File: config.mk
export PLATFORM = asap7
export DESIGN_NAME = pmp_mcast_fork
export DESIGN_NICKNAME = d
export VERILOG_FILES = /design/src/rtl/pmp_fork_pkg.sv /design/src/rtl/pmp_stall_cnt.sv /design/src/rtl/pmp_mcast_fork.sv
export SDC_FILE = /design/constraint.sdc
export NUM_CORES = 1
export LEC_CHECK = 0
export BUFFER_PORTS_ARGS = -buffer_cell BUFx2_ASAP7_75t_R
export CORE_ASPECT_RATIO = 0.8
export CORE_UTILIZATION = 52
export CORNER = TC
export CTS_CLUSTER_DIAMETER = 25
export CTS_CLUSTER_SIZE = 10
export DETAILED_ROUTE_END_ITERATION = 6
export MAX_ROUTING_LAYER = M5
export PLACE_DENSITY_LB_ADDON = 0.12
export SYNTH_ARGS = -nofsm -noshare
export SYNTH_HDL_FRONTEND = slang
export SYNTH_SLANG_ARGS = --single-unit
File: constraint.sdc
# times in ps, capacitances in fF
create_clock -name clk -period 480 [get_ports clk]
set_input_delay 24 -clock clk [delete_from_list [all_inputs] [get_ports clk]]
set_output_delay 24 -clock clk [all_outputs]
set_load 0.5 [all_outputs]
File: src/rtl/pmp_fork_pkg.sv
// ============================================================================
// Module      : pmp_fork_pkg
// Description : Shared state type and default constants for the PMP multicast fork.
// Revision    : 1.0 - initial release
// ============================================================================
`default_nettype none

package pmp_fork_pkg;

  localparam int c_nChDefault      = 16;
  localparam int c_dwDefault       = 32;
  localparam int c_stallLimDefault = 255;

  typedef enum logic [0:0] {
    IDLE = 1'b0,
    SEND = 1'b1
  } forkState_e;

  // Width of a counter that must be able to hold the value lim.
  function automatic int cntWidth(input int lim);
    return (lim < 1) ? 1 : $clog2(lim + 1);
  endfunction

endpackage

`default_nettype wire

File: src/rtl/pmp_stall_cnt.sv
// ============================================================================
// Module      : pmp_stall_cnt
// Description : Saturating cycle counter; sat flags that the limit was reached.
// Revision    : 1.0 - initial release
// ============================================================================
`default_nettype none

module pmp_stall_cnt
  import pmp_fork_pkg::*;
#(
  parameter int STALL_LIM = c_stallLimDefault
) (
  input  logic clk,
  input  logic rst,
  input  logic en,
  input  logic clr,
  output logic sat
);

  localparam int                c_cntW = cntWidth(STALL_LIM);
  localparam logic [c_cntW-1:0] c_lim  = c_cntW'(STALL_LIM);
  localparam logic [c_cntW-1:0] c_one  = c_cntW'(1);

  logic [c_cntW-1:0] r_cnt;

  // Clear wins over enable so a completing transaction never leaves a residue.
  always_ff @(posedge clk or posedge rst) begin
    if (rst) begin
      r_cnt <= '0;
    end else if (clr) begin
      r_cnt <= '0;
    end else if (en && (r_cnt != c_lim)) begin
      r_cnt <= r_cnt + c_one;
    end
  end

  assign sat = (r_cnt == c_lim);

endmodule

`default_nettype wire

File: src/rtl/pmp_mcast_fork.sv
// ============================================================================
// Module      : pmp_mcast_fork
// Description : Eager multicast fork; one input transaction to a masked channel set.
// Revision    : 1.0 - initial release
// ============================================================================
`default_nettype none

module pmp_mcast_fork
  import pmp_fork_pkg::*;
#(
  parameter int N_CH      = c_nChDefault,
  parameter int DW        = c_dwDefault,
  parameter int STALL_LIM = c_stallLimDefault
) (
  input  logic            clk,
  input  logic            rst,
  input  logic            i_valid,
  output logic            o_ready,
  input  logic [DW-1:0]   i_data,
  input  logic [N_CH-1:0] i_mask,
  output logic [N_CH-1:0] o_valid,
  input  logic [N_CH-1:0] i_ready,
  output logic [DW-1:0]   o_data,
  output logic            o_fire,
  output logic            o_drop,
  output logic            o_stall
);

  forkState_e      r_state;
  forkState_e      w_stateNext;
  logic [DW-1:0]   r_data;
  logic [DW-1:0]   w_dataNext;
  logic [N_CH-1:0] r_pend;
  logic [N_CH-1:0] w_pendNext;
  logic            r_fire;
  logic            r_drop;
  logic            w_fireNext;
  logic            w_dropNext;
  logic            w_done;
  logic            w_accept;
  logic            w_zeroMask;
  logic            w_cntEn;
  logic            w_cntClr;
  logic            w_sat;

  // Ready is combinational from i_ready so a finishing transaction can hand over
  // to the next one in the same cycle.
  assign w_done     = (r_state == SEND) && ((r_pend & ~i_ready) == '0);
  assign o_ready    = !rst && ((r_state == IDLE) || w_done);
  assign w_accept   = i_valid && o_ready;
  assign w_zeroMask = (i_mask == '0);

  always_ff @(posedge clk or posedge rst) begin
    if (rst) begin
      r_state <= IDLE;
    end else begin
      r_state <= w_stateNext;
    end
  end

  always_ff @(posedge clk or posedge rst) begin
    if (rst) begin
      r_data <= '0;
      r_pend <= '0;
      r_fire <= 1'b0;
      r_drop <= 1'b0;
    end else begin
      r_data <= w_dataNext;
      r_pend <= w_pendNext;
      r_fire <= w_fireNext;
      r_drop <= w_dropNext;
    end
  end

  always_comb begin
    w_stateNext = r_state;
    w_dataNext  = r_data;
    w_pendNext  = r_pend;
    w_fireNext  = 1'b0;
    w_dropNext  = 1'b0;
    w_cntEn     = 1'b0;
    w_cntClr    = 1'b0;

    case (r_state)
      IDLE: begin
        if (w_accept) begin
          if (w_zeroMask) begin
            w_fireNext = 1'b1;
            w_dropNext = 1'b1;
          end else begin
            w_dataNext  = i_data;
            w_pendNext  = i_mask;
            w_stateNext = SEND;
          end
        end
      end

      SEND: begin
        if (w_done) begin
          w_fireNext  = 1'b1;
          w_cntClr    = 1'b1;
          w_pendNext  = '0;
          w_stateNext = IDLE;
          if (w_accept) begin
            if (w_zeroMask) begin
              w_dropNext = 1'b1;
            end else begin
              w_dataNext  = i_data;
              w_pendNext  = i_mask;
              w_stateNext = SEND;
            end
          end
        end else begin
          // Retire each channel individually as its handshake completes.
          w_pendNext = r_pend & ~i_ready;
          w_cntEn    = 1'b1;
        end
      end

      default: begin
        w_stateNext = IDLE;
        w_pendNext  = '0;
      end
    endcase
  end

  pmp_stall_cnt #(
    .STALL_LIM (STALL_LIM)
  ) u_stallCnt (
    .clk (clk),
    .rst (rst),
    .en  (w_cntEn),
    .clr (w_cntClr),
    .sat (w_sat)
  );

  assign o_valid = (r_state == SEND) ? r_pend : '0;
  assign o_data  = r_data;
  assign o_fire  = r_fire;
  assign o_drop  = r_drop;
  assign o_stall = w_sat;

endmodule

`default_nettype wire

==> results.py, run 1 <==
metrics = {
    "outcome": {
        "status": "finished clean",
    },
    "logic_synthesis": {
        "synth_cell_types": 28,
        "yosysWarnings": 1,
        "synth_comb_area_leader": "compound AO/OA/AOI/OAI gates",
        "synth_seq_area_share_pct": 46.9,
        "synthAdderAreaFrac_pct": 0,
        "synth-compound-area-share_pct": 29.1,
        "synth_cells": 327,
        "synth_area_per_cell_um2": 0.146,
        "synthSimpleGateAreaFrac_pct": 15.1,
        "ys_ff_latch": 59,
        "synth_area_um2": 47.7,
        "synthXorXnorAreaFrac_pct": 0.336,
    },
    "drt": {
        "routed_via_density": 6.50,
        "dr.pass1.iters": 4,
        "post_drt_wl_per_cell_um": 1.82,
        "first_iter_violations": 80,
        "drc": 0,
        "routed_wirelength_um": 1150,
        "via_count": 4104,
        "drtAntennaViolNets": 0,
    },
    "floorplanning": {
        "initial_utilization_pct": 53.6,
        "die_h_um": 10.6,
        "boundaryPins": 119,
        "die_w_um": 12.7,
        "fp-row-count": 31,
        "coreArea_um2": 89.0,
        "die-area_um2": 134,
    },
    "layout": {
        "multi_input_area_um2": 21.2,
        "drive_gt1_share_pct": 52.0,
        "areaGrowthSynthToFinish_pct": 37.8,
        "final_cells": 631,
        "seq_area_um2": 22.4,
        "fill_cells": 453,
        "antenna_cells": 0,
        "stdcell_area_um2": 65.7,
        "most-common-layout-cells": "BUFx2 (185), DFFASRHQNx1 (59), TIEHIx1 (59)",
        "fin_nets": 632,
        "final_common_cell": "BUFx2",
    },
    "global_routing": {
        "grt_overflow": 0,
        "track_usage_pct": 13.3,
        "grt_first_pass_wirelength_um": 1800,
        "grt_max_degree": 62,
        "grt_pass1_vias": 3775,
    },
    "timing": {
        "clock.fmax_mhz": 2600,
        "worst_pin_slew_ps": 194,
        "max-slew-margin-rel_pct": 39.3,
        "slew_violations": 0,
        "hold-worst-slack_ps": 1.30,
        "finalSetupTns_ps": 0,
        "fin_crit_sh_pct": 80.2,
        "rsz0062_at_grt": "no",
        "hold_viol_final": 0,
        "clock_skew_ps": 3.58,
        "setup_violations": 0,
        "period_needed_ps": 385,
    },
    "power_and_ir_drop": {
        "peakVddDrop_v": 0.00470,
        "leakage_nw": 45.5,
        "p_per_area_nw_per_um2": 12400,
        "power_w": 0.000814,
    },
    "worst_setup_path": {
        "critPathTopFamily": "simple AND/OR/NAND/NOR gates",
        "crit_path_top_delay_cell": "DFFASRHQNx1",
        "critPathCaptureType": "primary output",
        "cp_data_required_time_ps": 456,
        "crit_chain": "OA22x2, AND5x1, AO21x1, BUFx3, AND2x2, BUFx2",
        "start_kind": "flip-flop",
        "critPathBufInv": 2,
        "arrival_ps": 361,
        "slowest_delay_ps": 72,
        "critPathKind": "flip-flop to primary output",
        "critical_path.max_fanout": 33,
    },
    "clock_network": {
        "cts_tree": "done",
        "cts_buffer_depth": 2,
        "htree_levels": 3,
        "postCtsSetupRepairBufs": 0,
        "clkTransAtPathRegs_ps": 20,
        "cts_buffers": 9,
        "cts_num_sinks": 59,
        "cts_root_buffer": "BUFx4",
        "clk_latency_ps": 61,
    },
    "flow_run": {
        "cap_violations": 0,
    },
    "place": {
        "placed_cells": 549,
        "hpwlAfterDp_um": 782,
        "port_buffers": 118,
        "placed_cell_area_um2": 59.0,
        "gp_congestion": 0.624,
    },
    "hold_path": {
        "hp-class": "input port to flip-flop",
    },
}
worst reg2reg max path, stage by stage, from the launching register on:
cell         delay (ps)
DFFASRHQNx1          72
OA22x2               33
AND5x1               50
AO21x1               39
BUFx3                52
AO21x1               38
OA21x2               22
final cells by class:
class / count / share of cell area, %
Clock inverter: 2 / 0.266
Inverter: 42 / 2.82
Tie cell: 59 / 3.93
Timing Repair Buffer: 191 / 21.3
Sequential cell: 59 / 34.0
Tap cell: 62 / 2.75
Clock buffer: 13 / 2.60
Multi-Input combinational cell: 203 / 32.3
worst paths after layout:
kind                                          start                  end  slack, ps  cells past startpoint
worst max register to register            r_pend[9]           o_data[20]        158                      6
max in group asynchronous                       rst           o_data[25]        409                      3
worst min register to register  u_stallCnt.r_cnt[7]  u_stallCnt.r_cnt[7]         63                      1
worst max-delay path                      r_pend[9]              o_ready         95                      6
min in group asynchronous                       rst           o_data[18]         16                      3
worst min-delay path                     i_ready[1]            r_pend[1]          1                      3
metrics by stage:
stage | utilization, % | worst slack, ps
final | 73.8 | 94.9
after global routing | 73.8 | 81.5
after CTS | 71.9 | 94.7
after detailed placement | 66.2 | 165
after global placement | 66.2 | 164
after floorplan | - | 64.1
where the power goes:
| group | internal, W | switching, W | total (W) | leakage [nW] |
|---|---|---|---|---|
| Sequential | 0.000238 | 0.0000440 | 0.000282 | 10.3 |
| Clock | 0.0000685 | 0.0000546 | 0.000123 | 2.44 |
| Combinational | 0.000226 | 0.000183 | 0.000409 | 32.7 |
| Total | 0.000532 | 0.000282 | 0.000814 | 45.5 |
kinds of logic (layout without fill, tap and decap cells):
group                     after synthesis  count (layout)
and+or+nand+nor                        74              74
DFF                                    59              59
buffers and inverters                  64             248
xor gates and xnor gates                1               1
AOI/OAI and AO/OA                     128             128
other                                   1              59
synth_stat cells:
library cell,n,area share [%]
INVx1,42,3.9
NAND2x1,11,2.0
NAND2x2,1,0.31
OA21x2,53,11
AOI211x1,7,2.6
BUFx12f,1,0.55
AO21x1,37,6.8
BUFx4f,3,0.73
DFFASRHQNx1,59,47
OA22x2,7,2.1
OR2x2,5,0.92
AND5x1,2,0.49
OR4x1,4,0.86
OAI21x1,3,0.73
NOR2x1,22,4.0
BUFx6f,4,1.2
OA211x2,13,3.2
AND3x1,10,1.8
BUFx2,13,2.0
OR5x1,5,1.2
OR3x1,5,0.92
NOR2x2,7,2.1
TIEHIx1,1,0.092
XNOR2x2,1,0.34
BUFx3,1,0.18
AOI21x1,2,0.49
AND2x2,2,0.37
AO221x1,6,1.8
registers in the layout (all words and copies together), names as in the netlist:
signal	count
o_data	32
r_pend	16
u_stallCnt.r_cnt	8
o_drop	1
o_fire	1
r_state	1
metal layers:
layer / wire length (µm) / global-route usage (%) / vias to the layer above
M1: - / - / 1546
M2: 407 / 23.6 / 2151
M3: 549 / 19.3 / 329
M4: 128 / 3.53 / 78
M5: 60 / 3.71 / 0
M6: 0 / - / 0
M7: 0 / - / -
repair_timing:
action,4_1_cts,5_1_grt
hold endpoints to repair,38,24
hold buffers,43,24
gates resized for setup,0,0
(Power assumes the default switching activity.)
==> run 2: changes to the inputs <==
clock period = 360 ps   (was 480 ps; I/O delays follow)
==> results.py, run 2 (same netlist as run 1, synthesis figures left out) <==
metrics = {
    "floorplanning": {
        "die_h_um": 10.6,
        "die-area_um2": 134,
        "die_w_um": 12.7,
        "initial_utilization_pct": 53.6,
        "fp-row-count": 31,
        "boundaryPins": 119,
        "coreArea_um2": 89.0,
    },
    "worst_setup_path": {
        "r2r-start": "r_pend[15]",
        "arrival_ps": 325,
        "reg2reg_to": "o_data[20]",
        "r2r_slack_ps": 39,
        "rr_worst_depth": 6,
        "start_kind": "flip-flop",
        "critPathKind": "flip-flop to primary output",
        "critical_path.max_fanout": 31,
        "critPathCaptureType": "primary output",
        "cp_data_required_time_ps": 342,
    },
    "power_and_ir_drop": {
        "p_per_area_nw_per_um2": 16200,
        "leakage_nw": 47.8,
        "peakVddDrop_v": 0.00654,
        "power_w": 0.00110,
    },
    "hold_path": {
        "hp-class": "input port to flip-flop",
        "worst_hold_path.endpoint": "r_pend[9]",
        "hold_path_depth": 4,
        "min_from": "i_ready[9]",
    },
    "layout": {
        "stdcell_area_um2": 67.6,
        "most-common-layout-cells": "BUFx2 (201), DFFASRHQNx1 (59), TIEHIx1 (59)",
        "fin_nets": 657,
        "areaGrowthSynthToFinish_pct": 41.7,
        "largest_register_ffs": 32,
        "fill_cells": 452,
        "final_common_cell": "BUFx2",
        "drive_gt1_share_pct": 54.3,
        "antenna_cells": 0,
    },
    "timing": {
        "hold-worst-slack_ps": 2.48,
        "slew_violations": 0,
        "clock_skew_ps": 4.79,
        "setup_violations": 0,
        "hold_viol_final": 0,
        "finalSetupTns_ps": 0,
        "clock.fmax_mhz": 2910,
        "fin_crit_sh_pct": 95.3,
        "rsz0062_at_grt": "no",
        "max-slew-margin-rel_pct": 44.4,
        "period_needed_ps": 343,
        "worst_pin_slew_ps": 178,
    },
    "drt": {
        "via_count": 4135,
        "first_iter_violations": 134,
        "routed_via_density": 6.29,
        "drtAntennaViolNets": 0,
        "routed_wirelength_um": 1140,
        "post_drt_wl_per_cell_um": 1.73,
        "drc": 0,
        "m4WireLength_um": 123,
        "wl_m2_um": 419,
        "wl_m3_um": 526,
        "dr.pass1.iters": 4,
    },
    "clock_network": {
        "clkTransAtPathRegs_ps": 22,
        "htree_levels": 3,
        "cts_buffer_depth": 2,
        "cts_tree": "done",
        "clk_latency_ps": 62,
        "cts_buffers": 9,
        "cts_num_sinks": 59,
        "cts_root_buffer": "BUFx4",
    },
    "place": {
        "port_buffers": 118,
        "gp_congestion": 0.631,
        "hpwlAfterDp_um": 776,
        "placed_cell_area_um2": 59.0,
    },
    "global_routing": {
        "grt_max_degree": 61,
        "grt_pass1_vias": 3946,
        "grt_overflow": 0,
        "track_usage_pct": 13.6,
        "grt_first_pass_wirelength_um": 1840,
    },
    "flow_run": {
        "cap_violations": 0,
    },
    "outcome": {
        "status": "finished clean",
    },
}
==> run 2: layout make-up <==
| class | instances | area, µm² | area share [%] |
|---|---|---|---|
| tie cells | 59 | 2.58 | 3.82 |
| well taps | 62 | 1.81 | 2.68 |
| repair buffers | 216 | 16.1 | 23.8 |
| inverters | 42 | 1.85 | 2.74 |
| multi-input cells | 203 | 21.2 | 31.4 |
| clock buffers | 11 | 1.20 | 1.77 |
| clock inverters | 5 | 0.437 | 0.647 |
| flip-flops and latches | 59 | 22.4 | 33.1 |
==> run 2: through the flow <==
step | instances | setup WS (ps) | utilization, %
2_1_floorplan | 385 | 54.1 | -
5_1_grt | 657 | 7.82 | 75.9
4_1_cts | 646 | 4.29 | 74.8
3_5_place_dp | 549 | 43.6 | 66.3
6_report | 657 | 16.9 | 75.9
3_3_place_gp | 549 | 45.0 | 66.3
==> run 2: power breakdown <==
| part | switching (W) | internal [W] | total, W | leakage (nW) |
|---|---|---|---|---|
| clock network | 0.0000775 | 0.0000660 | 0.000144 | 1.96 |
| registers | 0.0000537 | 0.000317 | 0.000371 | 10.3 |
| logic | 0.000255 | 0.000329 | 0.000584 | 35.5 |
| total | 0.000386 | 0.000712 | 0.00110 | 47.8 |
==> run 2: critical path: stages, from the launching register on <==
cell	delay [ps]
DFFASRHQNx1	70
OA22x2	32
AND5x1	49
AO21x2	32
BUFx10	32
AND2x2	25
BUFx2	18
==> run 2: timing repair <==
item,in CTS,in global routing
endpoints found under the hold margin,39,1
hold buffers,81,1
setup buffers,0,10
endpoints found under the setup margin,1,1
pin swaps,0,1
resized for setup,1,1
==> run 2: how the worst max path moves through the flow <==
stage                  to  slack [ps]  startpoint
2_1_floorplan   o_data[0]          54         rst
3_3_place_gp   o_data[17]          45   r_pend[5]
3_5_place_dp   o_data[20]          44  r_pend[14]
4_1_cts           o_ready           4   r_pend[9]
5_1_grt           o_ready           8  r_pend[14]
6_report          o_ready          17   r_pend[9]
==> run 2: metal layers <==
metal  track usage (%)  vias up  part of all wire [%]
M2                24.4     2130                    37
M4                3.42       78                    11
M5                4.30        0                   6.1
M3                19.6      330                    46
M7                   -        -                     0
M6                   -        0                     0
M1                   -     1597                     -
